## src/rtl/otfs_frame_fifo_ctrl_if.sv

```systemverilog
// -----------------------------------------------------------------------------
// otfs_frame_fifo_ctrl_if
//   Bundles the symbol-stream, frame-output and FIFO-side signals of the OTFS
//   frame FIFO controller.
//
//   Signal groups
//     upstream stream : s_data, s_valid, s_ready
//     frame request   : frame_req (single-cycle pulse from downstream)
//     frame output    : m_data, m_valid, m_sof, m_eof (no backpressure)
//     FIFO write side : fifo_srst, fifo_din, fifo_wr_en
//     FIFO read side  : fifo_rd_en, fifo_dout, fifo_valid, fifo_empty
//     FIFO status     : fifo_full, fifo_rst_busy (wr_rst_busy | rd_rst_busy)
//
//   Modports
//     master : the controller's view (drives s_ready, m_*, fifo_* controls)
//     slave  : the surrounding system's view (sources, sink and FIFO)
// -----------------------------------------------------------------------------
interface otfs_frame_fifo_ctrl_if #(
  parameter int DATA_W = 2
);

  // Upstream symbol stream
  logic [DATA_W-1:0] s_data;
  logic              s_valid;
  logic              s_ready;

  // Downstream frame request
  logic              frame_req;

  // Frame output
  logic [DATA_W-1:0] m_data;
  logic              m_valid;
  logic              m_sof;
  logic              m_eof;

  // FIFO primitive connections
  logic              fifo_srst;
  logic [DATA_W-1:0] fifo_din;
  logic              fifo_wr_en;
  logic              fifo_rd_en;
  logic [DATA_W-1:0] fifo_dout;
  logic              fifo_full;
  logic              fifo_empty;
  logic              fifo_valid;
  logic              fifo_rst_busy;

  modport master (
    input  s_data, s_valid, frame_req,
    input  fifo_dout, fifo_full, fifo_empty, fifo_valid, fifo_rst_busy,
    output s_ready,
    output m_data, m_valid, m_sof, m_eof,
    output fifo_srst, fifo_din, fifo_wr_en, fifo_rd_en
  );

  modport slave (
    output s_data, s_valid, frame_req,
    output fifo_dout, fifo_full, fifo_empty, fifo_valid, fifo_rst_busy,
    input  s_ready,
    input  m_data, m_valid, m_sof, m_eof,
    input  fifo_srst, fifo_din, fifo_wr_en, fifo_rd_en
  );

endinterface

```

## src/rtl/otfs_frame_fifo_ctrl.sv

```systemverilog
// -----------------------------------------------------------------------------
// otfs_frame_fifo_ctrl
//   Controls an external FIFO (Xilinx-style, standard read latency of one
//   cycle with a fifo_valid strobe) that buffers QAM symbols for an OTFS
//   modulator. Symbols are accepted continuously from the upstream stream;
//   on a downstream frame_req the controller waits until a whole frame is
//   buffered, then reads exactly FRAME_LEN symbols as one burst and presents
//   them on m_* with start/end-of-frame markers.
//
//   Ports
//     clk, rst_n     : sole clock (posedge) and asynchronous active-low reset
//     bus (master)   : stream, frame output and FIFO signals, see interface
//     level          : symbols currently held in the FIFO (controller's count)
//     busy           : high in every state except IDLE
//     err_underflow  : sticky, set when a read is issued against an empty FIFO
//     clr_err        : clears err_underflow on the next edge (a set wins)
//
//   FSM
//     INIT  : pulse fifo_srst for SRST_CYCLES, then wait for fifo_rst_busy=0
//     IDLE  : wait for a pending request and level >= FRAME_LEN
//     READ  : fifo_rd_en high for exactly FRAME_LEN consecutive cycles
//     DRAIN : wait for the FRAME_LEN-th fifo_valid of the burst
//     GAP   : GAP_CYCLES idle cycles between bursts
// -----------------------------------------------------------------------------
module otfs_frame_fifo_ctrl #(
  parameter int DATA_W      = 2,
  parameter int DEPTH       = 1024,
  parameter int FRAME_LEN   = 64,
  parameter int SRST_CYCLES = 4,
  parameter int GAP_CYCLES  = 2
) (
  input  logic                       clk,
  input  logic                       rst_n,
  otfs_frame_fifo_ctrl_if.master     bus,
  output logic [$clog2(DEPTH+1)-1:0] level,
  output logic                       busy,
  output logic                       err_underflow,
  input  logic                       clr_err
);

  localparam int LVL_W  = $clog2(DEPTH + 1);
  localparam int CNT_W  = $clog2(FRAME_LEN + 1);
  localparam int SRST_W = $clog2(SRST_CYCLES + 1);
  localparam int GAP_W  = $clog2(GAP_CYCLES + 1);

  typedef enum logic [2:0] {
    INIT,
    IDLE,
    READ,
    DRAIN,
    GAP
  } state_e;

  // ---------------------------------------------------------------------------
  // State
  // ---------------------------------------------------------------------------
  state_e              state_q,    state_d;
  logic [SRST_W-1:0]   srst_cnt_q, srst_cnt_d;
  logic                srst_q,     srst_d;
  logic [CNT_W-1:0]    rd_cnt_q,   rd_cnt_d;
  logic [CNT_W-1:0]    vld_cnt_q,  vld_cnt_d;
  logic [GAP_W-1:0]    gap_cnt_q,  gap_cnt_d;
  logic                req_q,      req_d;
  logic [LVL_W-1:0]    level_q,    level_d;
  logic                err_q,      err_d;
  logic [CNT_W-1:0]    out_cnt_q,  out_cnt_d;
  logic [DATA_W-1:0]   m_data_q,   m_data_d;
  logic                m_valid_q,  m_valid_d;
  logic                m_sof_q,    m_sof_d;
  logic                m_eof_q,    m_eof_d;

  logic                start_frame;
  logic                rd_en;
  logic                wr_en;
  logic                s_ready;
  logic                frame_ready;
  logic                burst_done;

  // ---------------------------------------------------------------------------
  // Write side: accept whenever the FIFO has room and reset has settled.
  // level is checked as well as fifo_full because the FIFO's full flag may
  // lag our own count by a cycle or more.
  // ---------------------------------------------------------------------------
  assign s_ready = (state_q != INIT) && !bus.fifo_full && (level_q < LVL_W'(DEPTH));
  assign wr_en   = bus.s_valid && s_ready;

  // Read enable is a pure decode of the state, so an asynchronous reset
  // removes it in the same instant it forces INIT.
  assign rd_en   = (state_q == READ);

  assign frame_ready = req_q && (level_q >= LVL_W'(FRAME_LEN));

  // The last beat of a burst may be counted already (vld_cnt reached the
  // frame length) or be arriving on fifo_valid right now.
  assign burst_done  = (vld_cnt_q == CNT_W'(FRAME_LEN)) ||
                       (bus.fifo_valid && (vld_cnt_q == CNT_W'(FRAME_LEN - 1)));

  // ---------------------------------------------------------------------------
  // FSM next-state and per-state counters
  // ---------------------------------------------------------------------------
  // NOTE: every signal assigned in an always_comb gets a default at the top;
  // a path that leaves one unassigned would infer a latch.
  always_comb begin
    state_d     = state_q;
    srst_cnt_d  = srst_cnt_q;
    srst_d      = 1'b0;
    rd_cnt_d    = rd_cnt_q;
    vld_cnt_d   = vld_cnt_q;
    gap_cnt_d   = gap_cnt_q;
    start_frame = 1'b0;

    unique case (state_q)
      INIT: begin
        // srst is registered so it rises on the first edge after reset and
        // stays high for exactly SRST_CYCLES cycles.
        if (srst_cnt_q < SRST_W'(SRST_CYCLES)) begin
          srst_d     = 1'b1;
          srst_cnt_d = srst_cnt_q + 1'b1;
        end else if (!bus.fifo_rst_busy) begin
          state_d    = IDLE;
        end
      end

      IDLE: begin
        vld_cnt_d = '0;
        if (frame_ready) begin
          state_d     = READ;
          start_frame = 1'b1;
          rd_cnt_d    = '0;
        end
      end

      READ: begin
        if (bus.fifo_valid) begin
          vld_cnt_d = vld_cnt_q + 1'b1;
        end
        if (rd_cnt_q == CNT_W'(FRAME_LEN - 1)) begin
          state_d  = DRAIN;
          rd_cnt_d = '0;
        end else begin
          rd_cnt_d = rd_cnt_q + 1'b1;
        end
      end

      DRAIN: begin
        if (burst_done) begin
          state_d   = GAP;
          vld_cnt_d = '0;
          gap_cnt_d = '0;
        end else if (bus.fifo_valid) begin
          vld_cnt_d = vld_cnt_q + 1'b1;
        end
      end

      GAP: begin
        if (gap_cnt_q == GAP_W'(GAP_CYCLES - 1)) begin
          state_d   = IDLE;
          gap_cnt_d = '0;
        end else begin
          gap_cnt_d = gap_cnt_q + 1'b1;
        end
      end

      default: begin
        state_d = INIT;
      end
    endcase
  end

  // ---------------------------------------------------------------------------
  // Request latch, level counter, underflow flag
  // ---------------------------------------------------------------------------
  always_comb begin
    // A new request is applied after the clear, so a frame_req landing on
    // the IDLE->READ edge is kept for the following frame.
    req_d = req_q;
    if (start_frame) begin
      req_d = 1'b0;
    end
    if (bus.frame_req && (state_q != INIT)) begin
      req_d = 1'b1;
    end

    level_d = level_q;
    unique case ({wr_en, rd_en})
      2'b10:   level_d = level_q + 1'b1;
      2'b01:   level_d = level_q - 1'b1;
      default: level_d = level_q;
    endcase

    // Set is evaluated last so it beats a simultaneous clr_err.
    err_d = err_q;
    if (clr_err) begin
      err_d = 1'b0;
    end
    if (rd_en && bus.fifo_empty) begin
      err_d = 1'b1;
    end
  end

  // ---------------------------------------------------------------------------
  // Output stage: one register after the FIFO read port. out_cnt tracks the
  // beat position within a frame independently of the FSM so the markers
  // follow the data even though it lags rd_en by two cycles.
  // ---------------------------------------------------------------------------
  always_comb begin
    m_data_d  = bus.fifo_dout;
    m_valid_d = bus.fifo_valid;
    m_sof_d   = 1'b0;
    m_eof_d   = 1'b0;
    out_cnt_d = out_cnt_q;
    if (bus.fifo_valid) begin
      m_sof_d = (out_cnt_q == '0);
      m_eof_d = (out_cnt_q == CNT_W'(FRAME_LEN - 1));
      if (out_cnt_q == CNT_W'(FRAME_LEN - 1)) begin
        out_cnt_d = '0;
      end else begin
        out_cnt_d = out_cnt_q + 1'b1;
      end
    end
  end

  // ---------------------------------------------------------------------------
  // Registers. Reset abandons any frame in flight; the INIT srst pulse that
  // follows flushes whatever the FIFO still holds, so level restarts at 0.
  // ---------------------------------------------------------------------------
  // NOTE: state registers use non-blocking assignment so every flop samples
  // the pre-edge value of its inputs regardless of statement order.
  always_ff @(posedge clk or negedge rst_n) begin
    if (!rst_n) begin
      state_q    <= INIT;
      srst_cnt_q <= '0;
      srst_q     <= 1'b0;
      rd_cnt_q   <= '0;
      vld_cnt_q  <= '0;
      gap_cnt_q  <= '0;
      req_q      <= 1'b0;
      level_q    <= '0;
      err_q      <= 1'b0;
      out_cnt_q  <= '0;
      m_data_q   <= '0;
      m_valid_q  <= 1'b0;
      m_sof_q    <= 1'b0;
      m_eof_q    <= 1'b0;
    end else begin
      state_q    <= state_d;
      srst_cnt_q <= srst_cnt_d;
      srst_q     <= srst_d;
      rd_cnt_q   <= rd_cnt_d;
      vld_cnt_q  <= vld_cnt_d;
      gap_cnt_q  <= gap_cnt_d;
      req_q      <= req_d;
      level_q    <= level_d;
      err_q      <= err_d;
      out_cnt_q  <= out_cnt_d;
      m_data_q   <= m_data_d;
      m_valid_q  <= m_valid_d;
      m_sof_q    <= m_sof_d;
      m_eof_q    <= m_eof_d;
    end
  end

  // ---------------------------------------------------------------------------
  // Port drive
  // ---------------------------------------------------------------------------
  assign bus.s_ready    = s_ready;
  assign bus.fifo_wr_en = wr_en;
  assign bus.fifo_din   = bus.s_data;
  assign bus.fifo_rd_en = rd_en;
  assign bus.fifo_srst  = srst_q;
  assign bus.m_data     = m_data_q;
  assign bus.m_valid    = m_valid_q;
  assign bus.m_sof      = m_sof_q;
  assign bus.m_eof      = m_eof_q;

  assign level          = level_q;
  assign busy           = (state_q != IDLE);
  assign err_underflow  = err_q;

endmodule

```

## src/flat_wrapper.sv

```systemverilog
// flat-port wrapper written by rule: the top's interface ports become plain ports
module otfs_frame_fifo_ctrl_flat 
#(
  parameter int DATA_W      = 2,
  parameter int DEPTH       = 1024,
  parameter int FRAME_LEN   = 64,
  parameter int SRST_CYCLES = 4,
  parameter int GAP_CYCLES  = 2
)
  (clk, rst_n, level, busy, err_underflow, clr_err, bus_s_data, bus_s_valid, bus_frame_req, bus_fifo_dout, bus_fifo_full, bus_fifo_empty, bus_fifo_valid, bus_fifo_rst_busy, bus_s_ready, bus_m_data, bus_m_valid, bus_m_sof, bus_m_eof, bus_fifo_srst, bus_fifo_din, bus_fifo_wr_en, bus_fifo_rd_en);
  otfs_frame_fifo_ctrl_if #(.DATA_W(DATA_W)) bus_i ();
  input  logic clk;
  input  logic rst_n;
  output logic [$clog2(DEPTH+1)-1:0] level;
  output logic busy;
  output logic err_underflow;
  input  logic clr_err;
  input wire logic [$bits(bus_i.s_data)-1:0] bus_s_data;
  input wire logic [$bits(bus_i.s_valid)-1:0] bus_s_valid;
  input wire logic [$bits(bus_i.frame_req)-1:0] bus_frame_req;
  input wire logic [$bits(bus_i.fifo_dout)-1:0] bus_fifo_dout;
  input wire logic [$bits(bus_i.fifo_full)-1:0] bus_fifo_full;
  input wire logic [$bits(bus_i.fifo_empty)-1:0] bus_fifo_empty;
  input wire logic [$bits(bus_i.fifo_valid)-1:0] bus_fifo_valid;
  input wire logic [$bits(bus_i.fifo_rst_busy)-1:0] bus_fifo_rst_busy;
  output wire logic [$bits(bus_i.s_ready)-1:0] bus_s_ready;
  output wire logic [$bits(bus_i.m_data)-1:0] bus_m_data;
  output wire logic [$bits(bus_i.m_valid)-1:0] bus_m_valid;
  output wire logic [$bits(bus_i.m_sof)-1:0] bus_m_sof;
  output wire logic [$bits(bus_i.m_eof)-1:0] bus_m_eof;
  output wire logic [$bits(bus_i.fifo_srst)-1:0] bus_fifo_srst;
  output wire logic [$bits(bus_i.fifo_din)-1:0] bus_fifo_din;
  output wire logic [$bits(bus_i.fifo_wr_en)-1:0] bus_fifo_wr_en;
  output wire logic [$bits(bus_i.fifo_rd_en)-1:0] bus_fifo_rd_en;
  assign bus_i.s_data = bus_s_data;
  assign bus_i.s_valid = bus_s_valid;
  assign bus_i.frame_req = bus_frame_req;
  assign bus_i.fifo_dout = bus_fifo_dout;
  assign bus_i.fifo_full = bus_fifo_full;
  assign bus_i.fifo_empty = bus_fifo_empty;
  assign bus_i.fifo_valid = bus_fifo_valid;
  assign bus_i.fifo_rst_busy = bus_fifo_rst_busy;
  assign bus_s_ready = bus_i.s_ready;
  assign bus_m_data = bus_i.m_data;
  assign bus_m_valid = bus_i.m_valid;
  assign bus_m_sof = bus_i.m_sof;
  assign bus_m_eof = bus_i.m_eof;
  assign bus_fifo_srst = bus_i.fifo_srst;
  assign bus_fifo_din = bus_i.fifo_din;
  assign bus_fifo_wr_en = bus_i.fifo_wr_en;
  assign bus_fifo_rd_en = bus_i.fifo_rd_en;
  otfs_frame_fifo_ctrl #(.DATA_W(DATA_W), .DEPTH(DEPTH), .FRAME_LEN(FRAME_LEN), .SRST_CYCLES(SRST_CYCLES), .GAP_CYCLES(GAP_CYCLES)) u_core (.clk(clk), .rst_n(rst_n), .bus(bus_i), .level(level), .busy(busy), .err_underflow(err_underflow), .clr_err(clr_err));
endmodule
```

## config.mk

```make
export PLATFORM = ihp-sg13g2
export DESIGN_NAME = otfs_frame_fifo_ctrl_flat
export DESIGN_NICKNAME = d
export VERILOG_FILES = /design/src/rtl/otfs_frame_fifo_ctrl_if.sv /design/src/rtl/otfs_frame_fifo_ctrl.sv /design/src/flat_wrapper.sv
export SDC_FILE = /design/constraint.sdc
export NUM_CORES = 1
export LEC_CHECK = 0
export BUFFER_PORTS_ARGS = -buffer_cell sg13g2_buf_2
export CORE_AREA = 20 20 109 112
export CTS_CLUSTER_DIAMETER = 150
export DETAILED_ROUTE_END_ITERATION = 16
export DIE_AREA = 0 0 129 132
export PLACE_DENSITY = 0.79
export SETUP_SLACK_MARGIN = 0.2
export SLEW_MARGIN = 30
export SYNTH_ARGS = -nofsm -noshare
export SYNTH_HDL_FRONTEND = slang
export SYNTH_SLANG_ARGS = --single-unit
export TNS_END_PERCENT = 20
```

## constraint.sdc

```tcl
create_clock -name clk -period 1.3 [get_ports clk]
set_input_delay 0.13 -clock clk [delete_from_list [all_inputs] [get_ports clk]]
set_output_delay 0.13 -clock clk [all_outputs]
set_load 0.01 [all_outputs]
```

==> results of run 1 <==
worst max-delay path, stage by stage, from the launching register on:
cell      delay, ns
dfrbpq_1       0.22
nor2_2         0.11
nand2_2        0.10
nor2_2         0.14
and4_1         0.18
mux2_1         0.12
xor2_1         0.12
placed cells by master, fill, tap and decap left out, types with 2 or more instances in the layout:
master / n
nor4_2: 4
a21oi_1: 10
nand2_1: 19
dlygate4sd3_1: 2
and4_1: 2
buf_1: 38
buf_4: 12
nor3_1: 7
or2_1: 4
xor2_1: 10
nor2_2: 4
nand4_1: 8
nor4_1: 4
nor2_1: 20
inv_1: 15
dfrbpq_2: 11
a22oi_1: 7
o21ai_1: 18
nand2b_1: 4
nand3_1: 10
nand2_2: 3
a21o_1: 6
dfrbpq_1: 37
mux2_1: 3
buf_2: 42
nand3b_1: 3
and2_1: 5
nor2b_1: 7
xnor2_1: 10
inv_2: 2
a221oi_1: 2
metrics by stage:
stage	area [µm²]	setup slack, ns	total power, mW	util [%]	hold slack [ns]
after floorplan	4360	0.172	3.30	-	0.162
after global placement	4770	0.160	3.60	61.8	0.222
after detailed placement	4770	0.120	3.63	61.8	0.222
after CTS	5050	0.157	4.31	65.4	0.0606
after global routing	5250	0.137	4.62	68.0	0.0737
final	5250	0.182	4.41	68.0	0.0731
registers in the layout (all words and copies together), names as in the netlist, 2 cells and up:
signal,flops
u_core.level,11
u_core.out_cnt_q,7
u_core.rd_cnt_q,7
u_core.vld_cnt_q,7
u_core.srst_cnt_q,3
u_core.state_q,3
u_core.bus.m_data,2
u_core.gap_cnt_q,2
how the worst max path moves through the flow:
stage,end,slack (ns),startpoint,cells after the start
floorplan,u_core.gap_cnt_q[0],0.17,u_core.vld_cnt_q[2],6
global placement,u_core.level[3],0.16,u_core.level[10],6
detailed placement,u_core.level[3],0.12,u_core.level[10],6
CTS,u_core.level[8],0.16,u_core.state_q[2],7
global route,u_core.level[3],0.14,u_core.level[10],6
finish,u_core.level[3],0.18,u_core.level[10],6
power by group:
part	internal [mW]	switching, mW
registers	2.50	0.234
logic	0.514	0.516
clock network	0.315	0.326
total	3.33	1.08
what timing repair did:
item / CTS / global route
gates cloned: 0 / 0
hold endpoints to repair: 2 / 0
setup buffers: 4 / 12
hold buffers: 2 / 0
pin swaps: 5 / 13
setup endpoints to repair: 23 / 27
resized for setup: 10 / 25
area by class of cell:
class                      instances  area share [%]
multi-input combinational        179            36.1
clock buffer                      16            3.46
timing repair buffer              79            13.4
sequential                        48            45.2
inverter                          17            1.83
routing by layer:
| metal | part of all wire [%] | GRT usage (%) | vias to the layer above |
|---|---|---|---|
| Metal5 | 0 | 0 | - |
| Metal4 | 2.2 | 0.0269 | 0 |
| Metal3 | 41 | 9.40 | 32 |
| Metal2 | 57 | 15.9 | 904 |
| Metal1 | - | - | 1080 |
kinds of logic after synthesis:
| kind of cell | share of synthesized area, % |
|---|---|
| and+or+nand+nor | 22.8 |
| DFF | 54.0 |
| AOI/OAI and AO/OA | 10.5 |
| buffers and inverters | 4.41 |
| xor gates and xnor gates | 6.66 |
| muxes | 1.71 |
==> metrics, run 1 <==
status complete, no violations; core area 0.00772 mm²; reg2reg start u_core.level[10]; WL Metal2 4400 µm; CTS tree done; Worst Setup Start Kind flip-flop; ratio of cells with drive above 1 in the final layout 25.1%; f_max 894 MHz; RSZ-0062 raised after global routing true; Slew Viols, Final 0; Metal3 wire length 3150 µm; Peak VDD IR 0.0101 V; CTS sink cnt 48; PortBufs 32; Congestion Overflow GR 0; R2R depth 6; Tmin final 1.12 ns; slew margin rel. 89.3%; Avg Cell Area, Syn 17.1 µm²; Fill cells 368; Hold Path Class input port to flip-flop; initial antenna violation count 0; Die Span Y 132 µm; CP Data Required Time 1.41 ns; max cap viols 0; CP endpoint kind flip-flop; routed length per instance 22.8 µm; Yosys top cell area share 54.0%; routed wl Metal4 168 µm; final setup vio count 0; die width 129 µm; # DRC 0; Clock Tree Root buf_4; Syn Nets 268; critical path type flip-flop to flip-flop; Post-DP HPWL 5440 µm; sequential area share after synthesis 54.0%; CTS buffer count 9; top cells by area, synth dfrbpq_1 (54%), nor2_1 (3.8%), o21ai_1 (3.7%); drt via density 5.95; dpl cells 305; Clock Pin Slew Worst Setup and Hold Paths 0.05 ns; Initial DRT Pass Iterations 4; initial core utilization 56.5%; synth warn 1; Final TNS setup 0 ns; synth unique cells 32; first-pass GRT wire length 11800 µm; number of diodes 0; First DRT Iteration DRCs 150; FF+latch area 0.00237 mm²; r2r endpoint u_core.level[3]; worst hold start bus_fifo_empty; footprint of the multi-input gates 0.00189 mm²; Syn Inst Count 255; Max clock buf depth 2; Clock Latency Late Sink 0.23 ns; Worst Hold End u_core.err_underflow; final hold violation count 0; TAP cells 0; synth-to-layout area growth 20.4%; Worst Skew 0.00644 ns; GRT Resource Usage Total 6.17%; top post-synthesis cells by count dfrbpq_1 (48), nor2_1 (23), nand2_1 (21), o21ai_1 (18), inv_1 (17); Finished Layout Cells 339; gpl congestion 0.490; # nets final 347; total wire length 7720 µm; boundary pin count 37; Worst Path Arrival 1.23 ns; Leak 184 nW; die area 0.0170 mm²; via count 2016; Post-DRT Antenna Nets 0; vias in the first global route 2016; Netlist Area Pre-Place 0.00436 mm²; worst-margin pin slew 0.267 ns; crit-path max FO 6; largest net degree at the start of global routing 9; most frequent cell after synthesis dfrbpq_1; flops & latches, synth 48; reg-to-reg slack, setup 0.18 ns; post-synth top area cell dfrbpq_1; max-fanout violation count 0; worst hold stages 3; dominant synthesized flop cell dfrbpq_1; final period utilization 86.0%; Power per Cell Area 839 mW/mm²; Clock H-tree levels 3; row count 23
Power figures use the tool's default switching activity.
==> run 2: changes to the inputs <==
--- a/config.mk
+++ b/config.mk
@@ -6,11 +6,11 @@
 export NUM_CORES = 1
 export LEC_CHECK = 0
 export BUFFER_PORTS_ARGS = -buffer_cell sg13g2_buf_2
-export CORE_AREA = 20 20 109 112
+export CORE_AREA = 20 20 115 118
 export CTS_CLUSTER_DIAMETER = 150
 export DETAILED_ROUTE_END_ITERATION = 16
-export DIE_AREA = 0 0 129 132
-export PLACE_DENSITY = 0.79
+export DIE_AREA = 0 0 135 138
+export PLACE_DENSITY = 0.7
 export SETUP_SLACK_MARGIN = 0.2
 export SLEW_MARGIN = 30
 export SYNTH_ARGS = -nofsm -noshare
==> run 2 against run 1 <==
Combinational power is 5% lower. Critical path type unchanged. Critical endpoint is now u_core.vld_cnt_q[0]. Routed wire length stayed put. Die area is 9.4% higher. Non-clock buffer count is 1 higher. Clock-buffer cell count stayed put. Flip-flop and latch count stayed put.
==> metrics, run 2 (same netlist as run 1, synthesis figures left out) <==
Clock H-tree levels 3; final hold violation count 0; CP endpoint kind flip-flop; slew margin rel. 88.6%; initial core utilization 48.8%; part of the power in the clock network 14.8%; max reg flops 11; CP bufs+invs 2; Worst Skew 0.00734 ns; number of diodes 0; Power Total 4.40 mW; ratio of cells with drive above 1 in the final layout 25.0%; Worst Setup Start Kind flip-flop; CTS buffer count 9; Worst path max stage delay 0.20 ns; Slew Viols, Final 0; PortBufs 32; Worst Path Arrival 1.24 ns; critical-path cell list and4_2, nand4_1, o21ai_1, buf_2, buf_1, o21ai_1, a21oi_1, nor2_1; Power per Cell Area 840 mW/mm²; Hold WS 0.0706 ns; Post-DRT Antenna Nets 0; Clock Pin Slew Worst Setup and Hold Paths 0.05 ns; TAP cells 0; die area 0.0186 mm²; gpl congestion 0.504; via count 2068; routed wl Metal4 208 µm; critical path type flip-flop to flip-flop; Final Cell Area 0.00524 mm²; Final TNS setup 0 ns; most used cell, CP o21ai_1; routed length per instance 22.7 µm; row count 25; Peak VDD IR 0.0102 V; max cap viols 0; Clock Tree Root buf_4; commonest non-fill, non-tap cell in the layout buf_2; Die Span Y 138 µm; boundary pin count 37; share of power burned in combinational logic 22.1%; RSZ-0062 raised after global routing true; GRT Resource Usage Total 5.66%; CP Data Required Time 1.42 ns; First DRT Iteration DRCs 194; Post-DP HPWL 5370 µm; Sw Share 24.5%; vias in the first global route 1987; slowest cell on the critical path dfrbpq_2; CTS sink cnt 48; Tmin final 1.12 ns; drt via density 6.08; total wire length 7720 µm; Hold Path Class input port to flip-flop; CTS tree done; Congestion Overflow GR 0; first-pass GRT wire length 11800 µm; # nets final 348; Pint 3.32 mW; Cell Area, Placed 0.00474 mm²; Reg power frac 63.0%; final setup vio count 0; Leak 260 nW; crit-path max FO 4; Clock Latency Late Sink 0.24 ns; largest net degree at the start of global routing 9; Switch Pwr 1.08 mW; Metal3 wire length 3360 µm; core area 0.00894 mm²; # DRC 0; Crit path max-delay family simple AND/OR/NAND/NOR gates; Fill cells 471; max-fanout violation count 0; Initial DRT Pass Iterations 4; Max clock buf depth 2; synth-to-layout area growth 20.3%; status complete, no violations; final period utilization 86.1%; f_max 893 MHz; fin util 58.7%; initial antenna violation count 0; WL Metal2 4150 µm; worst-margin pin slew 0.287 ns; most frequent cells in the layout buf_2 (45), buf_1 (39), dfrbpq_1 (36); die width 135 µm
run 2: changes by cell type in the layout (fill, tap and decap cells not counted), sizes merged:
cell / change
buf: +1
run 2: repair_timing:
item                                    4_1_cts  5_1_grt
endpoints found under the setup margin       23       33
endpoints found under the hold margin         2        0
hold buffers                                  2        0
setup buffers                                 5       16
pin swaps                                     4       13
resized for setup                            12       21
run 2: worst reg2reg max path, stage by stage, from the launching register on:
cell and delay (ns):
dfrbpq_2 0.20, and4_2 0.19, nand4_1 0.12, o21ai_1 0.12, buf_2 0.12, buf_1 0.09, o21ai_1 0.07, a21oi_1 0.08
nor2_1 0.04
run 2: area by class of cell:
type,instances,area [µm²],area share (%)
multi-input cells,179,1890,36.1
flip-flops and latches,48,2370,45.3
repair buffers,80,697,13.3
clock buffers,16,181,3.46
inverters,17,98.0,1.87
run 2: power by group through the flow:
| stage | logic (mW) | clock network, mW | registers, mW |
|---|---|---|---|
| finish | 0.974 | 0.654 | 2.78 |
| global placement | 0.828 | 0 | 2.76 |
| global route | 1.07 | 0.734 | 2.80 |
| floorplan | 0.562 | 0 | 2.73 |
| CTS | 0.900 | 0.669 | 2.76 |
| detailed placement | 0.848 | 0 | 2.78 |
run 2: path summary, 6_finish.rpt:
| kind | slack (ns) | depth (start not counted) | startpoint | to |
|---|---|---|---|---|
| min reg2reg | 0.27 | 1 | u_core.out_cnt_q[6] | u_core.bus.m_eof |
| max | 0.18 | 8 | u_core.vld_cnt_q[0] | u_core.vld_cnt_q[0] |
| min in group asynchronous | 0.15 | 1 | rst_n | u_core.level[9] |
| max in group asynchronous | 0.78 | 3 | rst_n | u_core.out_cnt_q[2] |
| max reg2reg | 0.18 | 8 | u_core.vld_cnt_q[0] | u_core.vld_cnt_q[0] |
| min | 0.07 | 3 | bus_fifo_empty | u_core.err_underflow |
run 2: layer usage:
metal	part of all wire, %	GRT usage [%]
Metal4	2.7	0
Metal3	43	8.71
Metal2	54	14.5
Metal5	0	0
run 2: per-stage QoR:
stage                     cells  setup slack, ns
after global routing        340            0.113
after detailed placement    301            0.108
after CTS                   324            0.167
final                       340            0.180
after global placement      301            0.143
after floorplan             255            0.172
==> run 3: changes to the inputs <==
==> constraint.sdc (replaced) <==
create_clock -name clk -period 1.15 [get_ports clk]
set_input_delay 0.115 -clock clk [delete_from_list [all_inputs] [get_ports clk]]
set_output_delay 0.115 -clock clk [all_outputs]
set_load 0.01 [all_outputs]
==> run 3 against run 2 <==
Cell area increased by 7.0%. Die area unchanged. Combinational power increased by 44%. Global-route usage increased by 0.32 points. Sequential share of layout area decreased by 2.9 points. Flip-flop and latch count unchanged. Worst setup slack got worse by 0.14 ns. Routed wire length increased by 4.4%. Clock skew about the same. Fmax increased by 0.86%. Critical path type unchanged. First-iteration DRC count decreased by 31%. Critical endpoint is now u_core.vld_cnt_q[6].
==> metrics, run 3 (same netlist as run 1, synthesis figures left out) <==
vias in the first global route 2047; routed wl Metal4 215 µm; Clock Pin Slew Worst Setup and Hold Paths 0.05 ns; die width 135 µm; initial core utilization 48.8%; Worst Path Arrival 1.22 ns; CP Data Required Time 1.26 ns; Clock H-tree levels 3; Die Span Y 138 µm; drt via density 5.84; row count 25; # DRC 0; Worst Setup Start Kind flip-flop; Post-DRT Antenna Nets 0; ratio of cells with drive above 1 in the final layout 32.3%; max-fanout violation count 0; routed length per instance 22.6 µm; Congestion Overflow GR 0; Final Cell Area 0.00561 mm²; Power per Cell Area 927 mW/mm²; # nets final 366; final worst slack 0.0400 ns; WL Metal2 4560 µm; First DRT Iteration DRCs 133; Metal3 wire length 3270 µm; Fill cells 464; core area 0.00894 mm²; final setup vio count 0; Clock Latency Late Sink 0.23 ns; Power Total 5.20 mW; Final TNS setup 0 ns; Max clock buf depth 2; PortBufs 32; Worst Skew 0.00745 ns; reg2reg start u_core.vld_cnt_q[0]; dpl cells 317; Hold Path Class input port to flip-flop; TAP cells 0; f_max 901 MHz; CTS tree done; most frequent cells in the layout buf_2 (47), buf_1 (45), dfrbpq_1 (36); critical path type flip-flop to flip-flop; Slew Viols, Final 0; CP endpoint kind flip-flop; slew margin rel. 91.9%; number of diodes 0; CTS sink cnt 48; Cell Area, Placed 0.00486 mm²; worst-margin pin slew 0.204 ns; Post-DP HPWL 5730 µm; fin util 62.8%; largest net degree at the start of global routing 9; CP Launch Point u_core.vld_cnt_q[0]; Place WS 0.0145 ns; final period utilization 96.5%; Leak 242 nW; initial antenna violation count 0; gpl congestion 0.504; R2R depth 8; synth-to-layout area growth 28.7%; crit path capture u_core.vld_cnt_q[6]; max cap viols 0; GRT Resource Usage Total 5.98%; final hold violation count 0; die area 0.0186 mm²; Initial DRT Pass Iterations 4; Tmin final 1.11 ns; Finished Layout Cells 356; Peak VDD IR 0.0129 V; reg-to-reg slack, setup 0.04 ns; via count 2080; Hold WS 0.0552 ns; CTS buffer count 9; first-pass GRT wire length 12400 µm; commonest non-fill, non-tap cell in the layout buf_2; status complete, no violations; crit-path max FO 3; max reg flops 11; RSZ-0062 raised after global routing true; total wire length 8060 µm; r2r endpoint u_core.vld_cnt_q[6]; Clock Tree Root buf_4; boundary pin count 37
## run 3: worst min path at each step
stage	startpoint	endpoint	slack [ns]	cells past startpoint
after floorplan	bus_fifo_dout[0]	u_core.bus.m_data[0]	0.15	0
after global placement	bus_fifo_dout[0]	u_core.bus.m_data[0]	0.21	1
after detailed placement	bus_fifo_dout[1]	u_core.bus.m_data[1]	0.21	1
after CTS	bus_fifo_empty	u_core.err_underflow	0.04	3
after global routing	bus_fifo_empty	u_core.err_underflow	0.03	3
final	bus_fifo_empty	u_core.err_underflow	0.06	3
## run 3: cell type report
cell class	count	area, µm²	share of cell area [%]
clock buffer	14	167	2.98
multi-input combinational	179	1970	35.1
sequential	48	2370	42.3
timing repair buffer	98	996	17.8
inverter	17	102	1.81
## run 3: power breakdown
group,internal [mW],switching [mW]
logic,0.741,0.662
clock network,0.336,0.362
registers,2.83,0.264
## run 3: critical path, cell delays in order (launching register included)
cell      delay [ns]
dfrbpq_2        0.20
and4_2          0.19
nand4_1         0.12
buf_1           0.10
buf_1           0.06
buf_2           0.09
nor4_2          0.09
nor2b_1         0.06
o21ai_1         0.07
## run 3: layer usage
metal	track usage [%]	part of all wire (%)
Metal5	0	0.19
Metal2	15.2	57
Metal3	9.24	41
Metal4	0.0740	2.7
## run 3: what timing repair did
| item | 4_1_cts | 5_1_grt |
|---|---|---|
| pin swaps | 15 | 36 |
| gates resized for setup | 37 | 39 |
| endpoints found under the hold margin | 2 | 0 |
| endpoints found under the setup margin | 37 | 41 |
| hold buffers | 2 | 0 |
| setup buffers | 19 | 4 |
| cloned | 0 | 0 |
